## config.mk

```make
export PLATFORM = asap7
export DESIGN_NAME = eth_pcs_tx_blk_sched
export DESIGN_NICKNAME = d
export VERILOG_FILES = /design/src/rtl/eth_pcs_tx_blk_sched.sv
export SDC_FILE = /design/constraint.sdc
export NUM_CORES = 1
export LEC_CHECK = 0
export BUFFER_PORTS_ARGS = -buffer_cell BUFx4_ASAP7_75t_R
export CORE_UTILIZATION = 37
export CORNER = BC
export DETAILED_ROUTE_END_ITERATION = 12
export GPL_TIMING_DRIVEN = 1
export PLACE_DENSITY_LB_ADDON = 0.12
export SYNTH_ARGS = -nofsm -noshare
export SYNTH_HDL_FRONTEND = slang
export SYNTH_SLANG_ARGS = --single-unit
```

## constraint.sdc

```tcl
# times in ps, capacitances in fF
create_clock -name i_clk -period 512 [get_ports i_clk]
set_clock_uncertainty 20 [all_clocks]
set_input_delay 25.6 -clock i_clk [delete_from_list [all_inputs] [get_ports i_clk]]
set_output_delay 25.6 -clock i_clk [all_outputs]
set_load 0.5 [all_outputs]
```

## src/rtl/eth_pcs_tx_blk_sched.sv

```systemverilog
// 64b/66b TX block scheduler: pulls one encoder block per gearbox block period and serves it as sync + W_DATA words.
// Latency: a block accepted at the load point (last transfer) is on o_data from the next enabled transfer 0.
// Backpressure: o_blk_ready is high only at the load point; idle/error blocks are substituted, never stalling.
// Optional: define ETH_TX_SCHED_LPI_EN to add i_lpi_req (LPI block substitution, encoder not taken).
module eth_pcs_tx_blk_sched #(
  parameter int W_DATA          = 32,
  parameter int W_SYNC          = 2,
  parameter int N_TRANS         = 2,
  parameter int W_TRANS_PER_BLK = 1,
  parameter int W_UFL_CNT       = 16
) (
  input  logic                        i_clk,
  input  logic                        i_reset,
  input  logic                        i_clk_en,
  input  logic [W_TRANS_PER_BLK-1:0]  i_trans_cnt,
  input  logic                        i_blk_valid,
  input  logic [W_SYNC-1:0]           i_blk_sync,
  input  logic [W_DATA*N_TRANS-1:0]   i_blk_data,
`ifdef ETH_TX_SCHED_LPI_EN
  input  logic                        i_lpi_req,
`endif
  output logic                        o_blk_ready,
  output logic [W_SYNC-1:0]           o_sync_data,
  output logic [W_DATA-1:0]           o_data,
  output logic                        o_idle_ins,
  output logic                        o_err_ins,
  output logic [W_UFL_CNT-1:0]        o_ufl_cnt
);

  localparam int W_BLK = W_DATA * N_TRANS;

  localparam logic [W_SYNC-1:0] SYNC_DATA = W_SYNC'(2'b01);
  localparam logic [W_SYNC-1:0] SYNC_CTRL = W_SYNC'(2'b10);

  // Control blocks, bit 0 first on the wire: block type in [7:0], eight 7-bit codes above it.
  localparam logic [W_BLK-1:0] IDLE_DATA = W_BLK'(64'h0000_0000_0000_001E);
  localparam logic [W_BLK-1:0] ERR_DATA  = W_BLK'({{8{7'h1E}}, 8'h1E});
`ifdef ETH_TX_SCHED_LPI_EN
  localparam logic [W_BLK-1:0] LPI_DATA  = W_BLK'({{8{7'h06}}, 8'h1E});
`endif

  logic [W_SYNC-1:0]    cur_sync_q, cur_sync_d;
  logic [W_BLK-1:0]     cur_data_q, cur_data_d;
  logic                 idle_ins_q, idle_ins_d;
  logic                 err_ins_q,  err_ins_d;
  logic [W_UFL_CNT-1:0] ufl_cnt_q,  ufl_cnt_d;

  logic load_pt;
  logic lpi_hold;
  logic sync_ok;

  // Load point is the last enabled transfer of the block; LPI request blocks the encoder handshake.
  always_comb begin
    load_pt  = i_clk_en && (i_trans_cnt == W_TRANS_PER_BLK'(N_TRANS - 1));
`ifdef ETH_TX_SCHED_LPI_EN
    lpi_hold = i_lpi_req;
`else
    lpi_hold = 1'b0;
`endif
    sync_ok     = (i_blk_sync == SYNC_DATA) || (i_blk_sync == SYNC_CTRL);
    o_blk_ready = load_pt && !lpi_hold;
  end

  // Next block selection: LPI, then encoder block, then error on bad sync, else idle on underflow.
  always_comb begin
    cur_sync_d = cur_sync_q;
    cur_data_d = cur_data_q;
    idle_ins_d = 1'b0;
    err_ins_d  = 1'b0;
    ufl_cnt_d  = ufl_cnt_q;
    if (load_pt) begin
      if (lpi_hold) begin
`ifdef ETH_TX_SCHED_LPI_EN
        cur_sync_d = SYNC_CTRL;
        cur_data_d = LPI_DATA;
`endif
      end else if (i_blk_valid && sync_ok) begin
        cur_sync_d = i_blk_sync;
        cur_data_d = i_blk_data;
      end else if (i_blk_valid) begin
        // Bad sync header: the block is still consumed so the encoder does not stall on it.
        cur_sync_d = SYNC_CTRL;
        cur_data_d = ERR_DATA;
        err_ins_d  = 1'b1;
      end else begin
        cur_sync_d = SYNC_CTRL;
        cur_data_d = IDLE_DATA;
        idle_ins_d = 1'b1;
        if (ufl_cnt_q != '1) begin
          ufl_cnt_d = ufl_cnt_q + 1'b1;
        end
      end
    end
  end

  // Block register and event flops; reset discards any partially sent block.
  always_ff @(posedge i_clk or posedge i_reset) begin
    if (i_reset) begin
      cur_sync_q <= SYNC_CTRL;
      cur_data_q <= IDLE_DATA;
      idle_ins_q <= 1'b0;
      err_ins_q  <= 1'b0;
      ufl_cnt_q  <= '0;
    end else begin
      cur_sync_q <= cur_sync_d;
      cur_data_q <= cur_data_d;
      idle_ins_q <= idle_ins_d;
      err_ins_q  <= err_ins_d;
      ufl_cnt_q  <= ufl_cnt_d;
    end
  end

  // Word mux follows the gearbox transfer index in the same cycle it is sampled.
  always_comb begin
    o_data = cur_data_q[W_DATA-1:0];
    for (int t = 0; t < N_TRANS; t++) begin
      if (i_trans_cnt == W_TRANS_PER_BLK'(t)) begin
        o_data = cur_data_q[t*W_DATA +: W_DATA];
      end
    end
  end

  assign o_sync_data = cur_sync_q;
  assign o_idle_ins  = idle_ins_q;
  assign o_err_ins   = err_ins_q;
  assign o_ufl_cnt   = ufl_cnt_q;

endmodule

```

==> impl.org, run 1 <==
** Detailed routing
- Detail Route Antenna Nets :: 0
- The first detailed-routing pass ran for 4 iterations.
- Detail-routed net length per standard cell :: 1.73 um
- Routed vias/inst :: 5.94
- In this run, the number of DRC markers left after iteration 0 of detailed routing was 100.
- DRC violation count after routing :: 0
- Wires add up to 1.46 mm.
- Detailed routing inserted a total of 5007 vias.

** STA
- Final-layout setup total negative slack :: 0 ps
- Derived from the worst setup path, the maximum achievable clock frequency is 3460 MHz.
- Setup repair after global routing left no endpoint under its margin.
- Setup slack after layout :: 223 ps
- Rel. slew slack :: 43.7%
- Final hold vios :: 0
- Setup violations remaining at the end of the flow were counted as 0.
- After layout, the worst path uses 56.4% of the clock period.
- Max-slew violation count :: 0
- The routed design could run at a clock period as short as 289 ps.
- For the pin with the worst max-slew slack, the measured transition is 180 ps.

** Clocking
- No sink is reached through more buffers than the 2 on the longest clock path.
- In this run the post-CTS setup repair buffer count came out at 0.
- Clock insertion delay at the later pin of the skew report :: 48 ps
- The tree built by TritonCTS fans out to 84 sinks.
- Clock edge transition at the registers on the reported setup and hold paths :: 20 ps
- The H-tree was split into 3 levels.
- Cell chosen for the clock root :: BUFx4
- Cts bufs inserted :: 9
- Clock tree from TritonCTS :: built

** Setup path
- The startpoint identified for the worst register-to-register timing path is o_ufl_cnt[1].
- In this run the critical register-to-register path is captured at o_ufl_cnt[5].
- Slowest stage cell, crit path :: AND3x1
- Data on the critical path is required at its endpoint by 527 ps.
- At the worst endpoint, the arrival time is 303 ps.
- Worst R2R Setup Slack :: 294 ps
- Crit path launch type :: input port
- The critical path contains buffers and inverters numbering 3 combined.
- Max incr delay on CP :: 97 ps
- Traced cell by cell, the critical path runs through BUFx4 -> NAND2x1 -> INVx1 -> AND3x1 -> AO22x1 -> BUFx2.
- The worst setup path is of the in2reg kind.
- Top fanout value on the critical path :: 65
- Largest delay share family, worst path :: buffers and inverters
- The critical path crosses 6 cells after its start point.
- End point of the critical path :: cur_data_q[21]
- The worst setup path is captured at a register.
- Critical path launch point :: i_trans_cnt
- Counting cells, the worst reg-to-reg path comes to 4.

** Power and ir drop
- The worst-case IR drop observed on VDD is 0.00219 V.
- In this run the power density over the cells is 6650 nW/um^2.
- Internal power component :: 0.000409 W
- Combinational logic is responsible for 32.2% of the overall power.
- Part of the power in registers :: 41.0%
- Static leakage power :: 43.7 nW
- Net Sw Frac :: 31.2%
- Switching power total :: 0.000186 W
- Clock network power share :: 26.8%

** Synthesis
- Top cells by area, synth :: DFFASRHQNx1, INVx1, OA211x2
- The biggest area contributor in the post-synthesis netlist is DFFASRHQNx1.
- Summing the sequential cell areas from Yosys gives 52.1% of the chip area.
- After synthesis, the largest area contributor takes up 52.1% of total cell area.
- In this run the cell area of the synthesized design comes to 61.1 um^2.
- Flop and latch count out of synthesis :: 84
- Average cell area after synthesis :: 0.145 um^2
- Synth unique cells :: 26
- For this run, the number of Yosys warnings is 1.
- Synthesized instance count :: 421

** Placement
- Detailed placement finished with a half-perimeter wire length of 960 um.
- In this run the tool buffered the top-level ports with 123 buffer cells.
- Last weighted congestion value of the routability-driven placer :: 0.545
- DP Cell Count :: 693
- Dpl ws :: 179 ps

** Run status
- The flow ran to the end, and the final reports show no timing, DRC or antenna violations.

** Cells and area
- Count of filler cells inserted in the layout :: 926
- Once layout is complete, the cells apart from fillers number 843.
- Area Growth Syn to Fin :: 46.4%
- 0 antenna diodes ended up in the layout.
- In the final design database the tool counted 815 nets.
- Cells with a size suffix above 1 make up 47.3% of the layout.

** GRT
- Pin count of the biggest net entering global routing :: 68
- The first global-routing pass estimated 2.39 mm of wire.
- Global Route Usage Sum :: 8.30%
- Remaining global-route overflow :: 0
- The number of global-route vias before repair is 5054.

** Floorplan
- 124 I/O pins were placed.
- From left edge to right edge, the die measures 14.9 um.
- Die outline area :: 221 um^2
- The floorplan has 47 rows.
- Standard cell core area :: 162 um^2
- Once the floorplan was initialized, standard cells occupied 37.6% of the core.
- Die extent in y :: 14.9 um

** Run
- Max-cap viol count :: 0

** Hold path
- The worst hold path belongs to the class in2reg.
## worst reg2reg max path, stage delays in order, from the launching register on
cell and delay, ps:
DFFASRHQNx1 50, OR4x1 36, OR3x1 44, OR3x1 33, XNOR2x2 22
## cell usage in the layout (no fill, tap or decap), types with 4 or more instances in the layout
cell           n
AO21x1        33
OR3x1          7
INVx1         94
OA211x2       32
TIEHIx1       84
BUFx4        132
DFFASRHQNx1   84
AOI22x1        4
NAND2x1       34
OA21x2        34
OR4x1          9
BUFx2        134
AO22x1        28
XNOR2x2        9
## cells by family (layout without fill, tap and decap cells)
group / after synthesis / after routing / synth area share, %
buffers and inverters: 125 / 370 / 10.5
XOR/XNOR: 12 / 12 / 3.22
flip-flops: 84 / 84 / 52.1
AND/OR/NAND/NOR: 64 / 64 / 9.81
AO/OA/AOI/OAI: 135 / 135 / 24.2
other: 1 / 84 / 0.0716
## flip-flops by register name (all words and copies together) (netlist names)
| register | flops |
|---|---|
| o_err_ins | 1 |
| o_idle_ins | 1 |
| o_sync_data | 2 |
| cur_data_q | 64 |
| o_ufl_cnt | 16 |
## timing repair
item | CTS | global route
hold buffers | 133 | 1
gates resized for setup | 0 | 0
hold endpoints to repair | 67 | 1
## per-stage QoR
step | power (W) | area, um^2 | hold WS, ps | util [%]
finish | 0.000594 | 89.4 | 4.87 | 55.1
global route | 0.000617 | 89.4 | 2.08 | 55.1
CTS | 0.000599 | 89.4 | 0.162 | 55.0
detailed placement | 0.000416 | 77.9 | 18.6 | 48.0
global placement | 0.000415 | 77.9 | 18.3 | 48.0
floorplan | 0.000350 | 64.7 | 7.45 | -
## power groups by stage
stage,combinational [W],sequential (W),clock (W)
after global placement,0.000166,0.000249,0
final,0.000191,0.000244,0.000159
after floorplan,0.000105,0.000245,0
after CTS,0.000192,0.000244,0.000163
after global routing,0.000201,0.000246,0.000170
after detailed placement,0.000167,0.000249,0
## final cells by class
cell class / instances / area [um^2] / area share [%]
clock inverter: 5 / 0.408 / 0.456
timing repair buffer: 259 / 22.5 / 25.2
clock buffer: 11 / 1.33 / 1.48
inverter: 95 / 4.17 / 4.66
sequential: 84 / 31.8 / 35.6
tap: 94 / 2.74 / 3.06
tie: 84 / 3.67 / 4.11
multi-input combinational: 211 / 22.8 / 25.5
## worst min path at each step
stage / startpoint / end / slack, ps / depth (start not counted)
floorplan: i_blk_data[1] / cur_data_q[1] / 7 / 2
global placement: cur_data_q[1] / cur_data_q[1] / 18 / 1
detailed placement: cur_data_q[1] / cur_data_q[1] / 19 / 1
CTS: i_reset / o_ufl_cnt[13] / 0.2 / 2
global route: i_blk_data[45] / cur_data_q[45] / 2 / 4
finish: i_blk_data[46] / cur_data_q[46] / 5 / 4
## per-layer routing
layer,vias to the layer above,routed length (um),global-route usage (%)
M4,77,124,2.66
M3,280,711,16.6
M1,1938,-,-
M6,0,0,0
M7,-,0,0
M2,2712,554,18.1
M5,0,68,3.32
## cell usage after synthesis
| cell type | number |
|---|---|
| NOR2x1 | 1 |
| TIEHIx1 | 1 |
| BUFx6f | 1 |
| AO22x1 | 28 |
| AND3x1 | 3 |
| OAI21x1 | 2 |
| OA21x2 | 34 |
| AND4x1 | 2 |
| DFFASRHQNx1 | 84 |
| BUFx3 | 2 |
| OR2x2 | 2 |
| OR3x1 | 7 |
| AOI21x1 | 2 |
| OR4x1 | 9 |
| XNOR2x2 | 9 |
| NAND2x1 | 34 |
| INVx1 | 95 |
| AND2x2 | 1 |
| AO21x1 | 33 |
| NAND3x1 | 1 |
| BUFx2 | 27 |
| OA211x2 | 32 |
| NOR3x1 | 1 |
| AOI22x1 | 4 |
| XNOR2x1 | 3 |
| OR5x1 | 3 |
Note: power is estimated with default switching activity, not from simulation.
==> run 2: changes to the inputs <==
==> constraint.sdc (replaced) <==
# times in ps, capacitances in fF
create_clock -name i_clk -period 265 [get_ports i_clk]
set_clock_uncertainty 20 [all_clocks]
set_input_delay 13.25 -clock i_clk [delete_from_list [all_inputs] [get_ports i_clk]]
set_output_delay 13.25 -clock i_clk [all_outputs]
set_load 0.5 [all_outputs]
==> impl.org, run 2 (synthesized netlist as in run 1, its figures left out) <==
** STA
- Count of final setup violators :: 0 (unchanged)
- Final-layout setup total negative slack :: 0 ps (unchanged)
- The worst slew slack as a fraction of its limit came to 54.6% (+11 points).
- Final period demand of the worst path :: 216 ps
- Unrepaired setup endpoints after global routing :: no
- F_max :: 4640 MHz
- Final hold vios :: 0 (unchanged)
- Max-slew violation count :: 0 (unchanged)
- Setup slack after layout :: 49.4 ps (-174 ps)
- After layout, the worst path uses 81.4% of the clock period.
- Worst Max-Slew Pin Slew :: 145 ps (-34.9 ps)

** Placement
- The number of buffers added on ports is 123 (unchanged).
- Detailed placer's ending HPWL :: 1.02 mm (+6.4%)
- Total cell area at the placement stage :: 78.5 um^2 (+0.75%)
- Last weighted congestion value of the routability-driven placer :: 0.546 (+0.17%)
- Dpl ws :: 52.3 ps (-126 ps)

** Cells and area
- Largest register FFs :: 64 (unchanged)
- Post-route standard cell area excluding fillers :: 95.3 um^2 (+6.6%)
- Top reg by flops :: cur_data_q
- Area Growth Syn to Fin :: 56.0%
- In the layout the commonest cells are BUFx2, BUFx4, INVx1.
- The antenna diode count is 0 (unchanged).
- Number of nets in the layout :: 891 (+9.3%)
- The library cell used most frequently in the layout, excluding fill and tap cells, is BUFx2.
- Share of final-layout standard cells stronger than drive strength 1 :: 52.1% (+4.9 points)
- Count of filler cells inserted in the layout :: 880 (-5.0%)

** GRT
- Global Route Usage Sum :: 8.59% (+0.29 points)
- The largest net degree at the start of global routing was 67 (-1.5%).
- Remaining global-route overflow :: 0 (unchanged)
- The number of global-route vias before repair is 5074 (+0.40%).
- The wire length of the first global-routing pass came to 2.44 mm (+2.2%).

** Clocking
- The cell sitting at the root of the clock tree is a BUFx4.
- # clock sinks :: 84 (unchanged)
- Cts bufs inserted :: 9 (unchanged)
- Clock edge transition at the registers on the reported setup and hold paths :: 23 ps (+3 ps)
- TritonCTS built the clock tree.
- Buffers from clock root to sink, at most :: 2 (unchanged)
- The clock insertion delay at the later pin of the skew report was 48 ps (about the same).
- H-tree depth reported by CTS :: 3 (unchanged)

** Hold path
- The worst hold path depth was 5 (+1).
- Type of the worst min-delay path :: in2reg
- For hold timing, the worst endpoint is cur_data_q[45].
- The worst hold path begins at i_blk_data[45].

** Setup path
- The required arrival time at the worst endpoint came to 280 ps (-246 ps).
- Cell repeated most along the worst path :: OR3x1
- The highest cell delay on the worst timing path was 50 ps (-47 ps).
- Slowest stage cell, crit path :: DFFASRHQNx1
- The worst reg2reg path depth was 4 (unchanged).
- Arr. time, crit path :: 231 ps (-72 ps)
- Critical path launch point :: o_ufl_cnt[1]
- The largest fanout on the critical path is 10 (-85%).
- Worst r2r dst :: o_ufl_cnt[5]
- Capturing element type of the critical path :: register
- Crit Path Class :: reg2reg
- Worst R2R Setup Slack :: 49 ps (-244 ps)
- Crit path launch type :: register
- Cells along the critical path :: OR4x1 -> OR3x1 -> OR3x1 -> XNOR2x2
- In this run the critical register-to-register path is launched from o_ufl_cnt[1].

** Floorplan
- Starting Density :: 37.6% (unchanged)
- Die extent in y :: 14.9 um (unchanged)
- Number of placed I/O pins :: 124 (unchanged)
- The width of the chip is 14.9 um (unchanged).
- Standard cell core area :: 162 um^2 (unchanged)
- Standard-cell row count :: 47 (unchanged)
- The die area was 221 um^2 (unchanged).

** Detailed routing
- The average detailed-routed wire length per instance was 1.71 um (-0.91%).
- The number of design rule violations left after detail routing was 0 (unchanged).
- The via count normalized by instance count was 5.85 (-1.5%).
- The starting DRC count in detailed routing was 99 (-1.0%).
- The number of search-and-repair iterations in the first detailed-routing pass was 3 (-1).
- Final wirelength :: 1.58 mm (+8.0%)
- Detail Route Antenna Nets :: 0 (unchanged)
- Count of vias placed by the detailed router :: 5374 (+7.3%)

** Power and ir drop
- Power density of the placed cells :: 12600 nW/um^2 (+90%)
- Maximum vdd drop :: 0.00442 V (+100%)
- Static leakage power :: 47.6 nW (+8.9%)

** Run status
- Result of the run :: finished, final reports clean

** Run
- Max-cap viol count :: 0 (unchanged)
-- run 2: cell types whose count changed in the layout (fill, tap and decap cells not counted) --
cell | before | now
BUFx3 | 2 | 7
BUFx2 | 134 | 206
BUFx8 | 1 | 0
BUFx12 | 1 | 3
INVx3 | 3 | 1
BUFx6f | 0 | 1
INVx5 | 1 | 0
-- run 2: power by group --
part	leakage [nW]	switching (W)	total, W	internal [W]
Sequential	9.24	0.0000438	0.000471	0.000428
Clock	1.57	0.000165	0.000336	0.000171
Combinational	36.8	0.000151	0.000397	0.000246
Total	47.6	0.000360	0.00120	0.000844
-- run 2: cell type report --
type                    count  area [um^2]  area share (%)
clock buffers              14         1.76            1.85
repair buffers            335         28.2            29.6
inverters                  95         4.17            4.38
multi-input cells         211         22.8            23.9
tie cells                  84         3.67            3.85
flip-flops and latches     84         31.8            33.4
well taps                  94         2.74            2.88
clock inverters             2        0.160           0.168
-- run 2: routing by layer --
| layer | routed length (um) | share of wire [%] | GRT usage, % |
|---|---|---|---|
| M7 | 0 | 0 | 0 |
| M6 | 0 | 0 | 0 |
| M5 | 70 | 4.4 | 3.23 |
| M4 | 134 | 8.5 | 2.47 |
| M3 | 777 | 49 | 17.2 |
| M2 | 594 | 38 | 19.1 |
-- run 2: through the flow --
stage          power, W  hold WS (ps)  utilization, %  instances
2_1_floorplan  0.000677         -4.90               -        504
3_3_place_gp   0.000805          12.6            48.3        699
3_5_place_dp   0.000806          12.7            48.3        699
4_1_cts         0.00119         -19.7            56.0        859
5_1_grt         0.00125         0.211            58.7        919
6_report        0.00120          2.28            58.7        919
-- run 2: critical path: cells and delay by family, from the launching register on --
family | cells | cell delay (ps)
and+or+nand+nor | 3 | 110
xor gates and xnor gates | 1 | 22
DFF | 1 | 50
-- run 2: how the worst max path moves through the flow --
stage | to
after floorplan | cur_data_q[1]
after global placement | o_ufl_cnt[5]
after detailed placement | o_ufl_cnt[1]
after CTS | o_ufl_cnt[5]
after global routing | o_ufl_cnt[5]
final | o_ufl_cnt[5]
-- run 2: what timing repair did --
item	CTS	global route
hold buffers	144	60
endpoints found under the hold margin	89	44
resized for setup	0	0
setup buffers	0	0
==> run 3: changes to the inputs <==
==> constraint.sdc (replaced) <==
# times in ps, capacitances in fF
create_clock -name i_clk -period 205 [get_ports i_clk]
set_clock_uncertainty 20 [all_clocks]
set_input_delay 10.25 -clock i_clk [delete_from_list [all_inputs] [get_ports i_clk]]
set_output_delay 10.25 -clock i_clk [all_outputs]
set_load 0.5 [all_outputs]
==> impl.org, run 3 (synthesized netlist as in run 1, its figures left out) <==
** Cells and area
- The final non-filler cell total was 936 (+1.8%).
- Count of filler cells inserted in the layout :: 846 (-3.9%)
- Antenna diode count :: 0 (unchanged)
- Leading cell types in the layout, fill and taps excluded :: BUFx2, BUFx4, INVx1
- Area Growth Syn to Fin :: 58.6%
- The number of flip-flops in the largest register came to 64 (unchanged).
- The utilization after layout came to 59.7% (+1.0 points).
- The proportion of layout cells with a drive suffix above 1 was 53.2% (+1.1 points).
- Leaving out fill and tap cells, the most frequent cell in the layout is BUFx2.
- Number of nets in the layout :: 909 (+2.0%)
- Top reg by flops :: cur_data_q
- The final design area excluding fillers came to 96.9 um^2 (+1.7%).

** Setup path
- Worst reg2reg path startpoint :: o_ufl_cnt[3]
- STA classifies the critical path endpoint as a register.
- The worst reg2reg path depth is 4 (unchanged).
- Data required, critical path :: 218 ps (-62 ps)
- The critical path arrival is 211 ps (-20 ps).
- Worst R2R Setup Slack :: 8 ps (-42 ps)
- Cells along the critical path :: OR4x1 -> OR3x2 -> OR5x1 -> XNOR2x1
- The largest fanout on the critical path was 10 (unchanged).
- The slowest stage of the critical path belongs to the cell DFFASRHQNx1.
- Max incr delay on CP :: 45 ps (-5 ps)
- In this run the critical register-to-register path is captured at o_ufl_cnt[14].
- Crit Path Class :: reg2reg
- STA classifies the critical path startpoint as a register.

** Placement
- The number of buffers added on ports is 123 (unchanged).
- The placement-stage worst setup slack came to 4.33 ps (-48.0 ps).
- The sum of net half-perimeters after detailed placement came to 1.02 mm (about the same).
- DP Cell Count :: 711 (+1.7%)
- Last weighted congestion value of the routability-driven placer :: 0.536 (-1.9%)
- Total cell area at the placement stage :: 79.7 um^2 (+1.5%)

** STA
- Setup slack after layout :: 7.63 ps (-41.7 ps)
- Rel. slew slack :: 51.7% (-2.9 points)
- The hold violation count in the final report came to 0 (unchanged).
- The setup TNS is 0 ps (unchanged).
- Final period demand of the worst path :: 197 ps (-18.3 ps)
- The actual transition at the worst max-transition pin came to 155 ps (+9.35 ps).
- The upper clock frequency limit is 5070 MHz (+9.3%).
- The number of pins exceeding their max-slew limit in the final report came to 0 (unchanged).
- The ratio of final minimum period to clock period is 96.3% (+15 points).
- Setup repair after global routing left no endpoint under its margin.
- Count of final setup violators :: 0 (unchanged)

** GRT
- The largest net degree at the start of global routing came to 65 (-3.0%).
- Number of global-route vias before repair :: 5193 (+2.3%)
- Global Route Usage Sum :: 8.41% (-0.18 points)
- Remaining global-route overflow :: 0 (unchanged)
- The wire length of the first global-routing pass was 2.45 mm (+0.33%).

** Detailed routing
- The number of search-and-repair iterations in the first detailed-routing pass came to 4 (+1).
- Starting DRT DRC Count :: 100 (+1.0%)
- The via count normalized by instance count is 5.85 (about the same).
- Detail Route Antenna Nets :: 0 (unchanged)
- The total wire length came to 1.56 mm (-1.1%).
- Count of vias placed by the detailed router :: 5474 (+1.9%)
- The number of design rule violations left after detail routing is 0 (unchanged).
- The average detailed-routed wire length per instance was 1.66 um (-2.9%).

** Clocking
- The cell sitting at the root of the clock tree is a BUFx4.
- The TritonCTS buffer count was 9 (unchanged).
- Buffer count from post-CTS setup fixing :: 0 (unchanged)
- The number of sinks driven by the clock tree was 84 (unchanged).
- The post-CTS clock slew at the launch and capture registers of the worst setup and hold paths came to 18 ps (-5 ps).
- The total number of H-tree levels was 3 (unchanged).
- TritonCTS built the clock tree.
- Buffers from clock root to sink, at most :: 2 (unchanged)
- Clock insertion delay at the later pin of the skew report :: 47 ps (about the same)

** Power and ir drop
- Maximum vdd drop :: 0.00634 V (+43%)
- The leakage power figure was 49.3 nW (+3.4%).
- The power density over the cells is 16300 nW/um^2 (+29%).

** Floorplan
- The cell row count is 47 (unchanged).
- The number of top-level pins came to 124 (unchanged).
- Die outline area :: 221 um^2 (unchanged)
- Die extent in y :: 14.9 um (unchanged)
- Starting Density :: 37.6% (unchanged)
- The area of the core is 162 um^2 (unchanged).
- Horizontal die dimension :: 14.9 um (unchanged)

** Hold path
- The worst hold path belongs to the class in2reg.
- Hold Path Origin :: i_clk_en
- For hold timing, the worst endpoint is o_ufl_cnt[0].
- Hold Path Cell Cnt :: 5 (unchanged)

** Run
- The number of maximum-capacitance violations is 0 (unchanged).

** Run status
- Result of the run :: finished, final reports clean
==> run 3: metrics by stage <==
step / hold WS, ps / total power [W]
CTS: -21.8 / 0.00156
detailed placement: 9.82 / 0.00107
global placement: 9.67 / 0.00106
finish: 2.26 / 0.00158
global route: 0.0854 / 0.00164
floorplan: -7.90 / 0.000874
==> run 3: layer usage <==
layer,vias up,GRT usage [%],routed length (um)
M6,0,0,0
M2,2940,18.6,571
M4,86,2.73,141
M3,321,16.3,756
M1,2127,-,-
M7,-,0,0
M5,0,3.69,88
==> run 3: how the worst max path moves through the flow <==
| stage | slack (ps) | start | endpoint |
|---|---|---|---|
| after floorplan | 8 | o_ufl_cnt[1] | o_ufl_cnt[14] |
| after global placement | 6 | o_ufl_cnt[3] | o_ufl_cnt[14] |
| after detailed placement | 4 | o_ufl_cnt[3] | o_ufl_cnt[14] |
| after CTS | 0.02 | o_ufl_cnt[3] | o_ufl_cnt[14] |
| after global routing | 4 | o_ufl_cnt[6] | o_ufl_cnt[11] |
| final | 8 | o_ufl_cnt[3] | o_ufl_cnt[14] |
==> run 3: final cells by class <==
type / count / area [um^2] / area share [%]
clock buffers: 15 / 1.92 / 1.99
well taps: 94 / 2.74 / 2.83
flip-flops and latches: 84 / 31.8 / 32.9
inverters: 95 / 4.17 / 4.30
tie cells: 84 / 3.67 / 3.79
repair buffers: 353 / 29.8 / 30.7
multi-input cells: 211 / 22.8 / 23.5
==> run 3: power by group <==
group          total [W]  internal (W)  switching, W  leakage (nW)
clock           0.000429      0.000231      0.000198          1.57
combinational   0.000552      0.000341      0.000210          38.5
sequential      0.000600      0.000553     0.0000465          9.24
==> run 3: repair_timing <==
action                     CTS  global route
hold buffers               147            63
gates resized for setup      0             1
setup endpoints to repair    0             6
hold endpoints to repair    98            53
==> run 3: critical path, delay by kind of cell, from the launching register on <==
| kind | cells | cell delay, ps |
|---|---|---|
| AND/OR/NAND/NOR | 3 | 107 |
| flip-flops | 1 | 45 |
| XOR/XNOR | 1 | 10 |
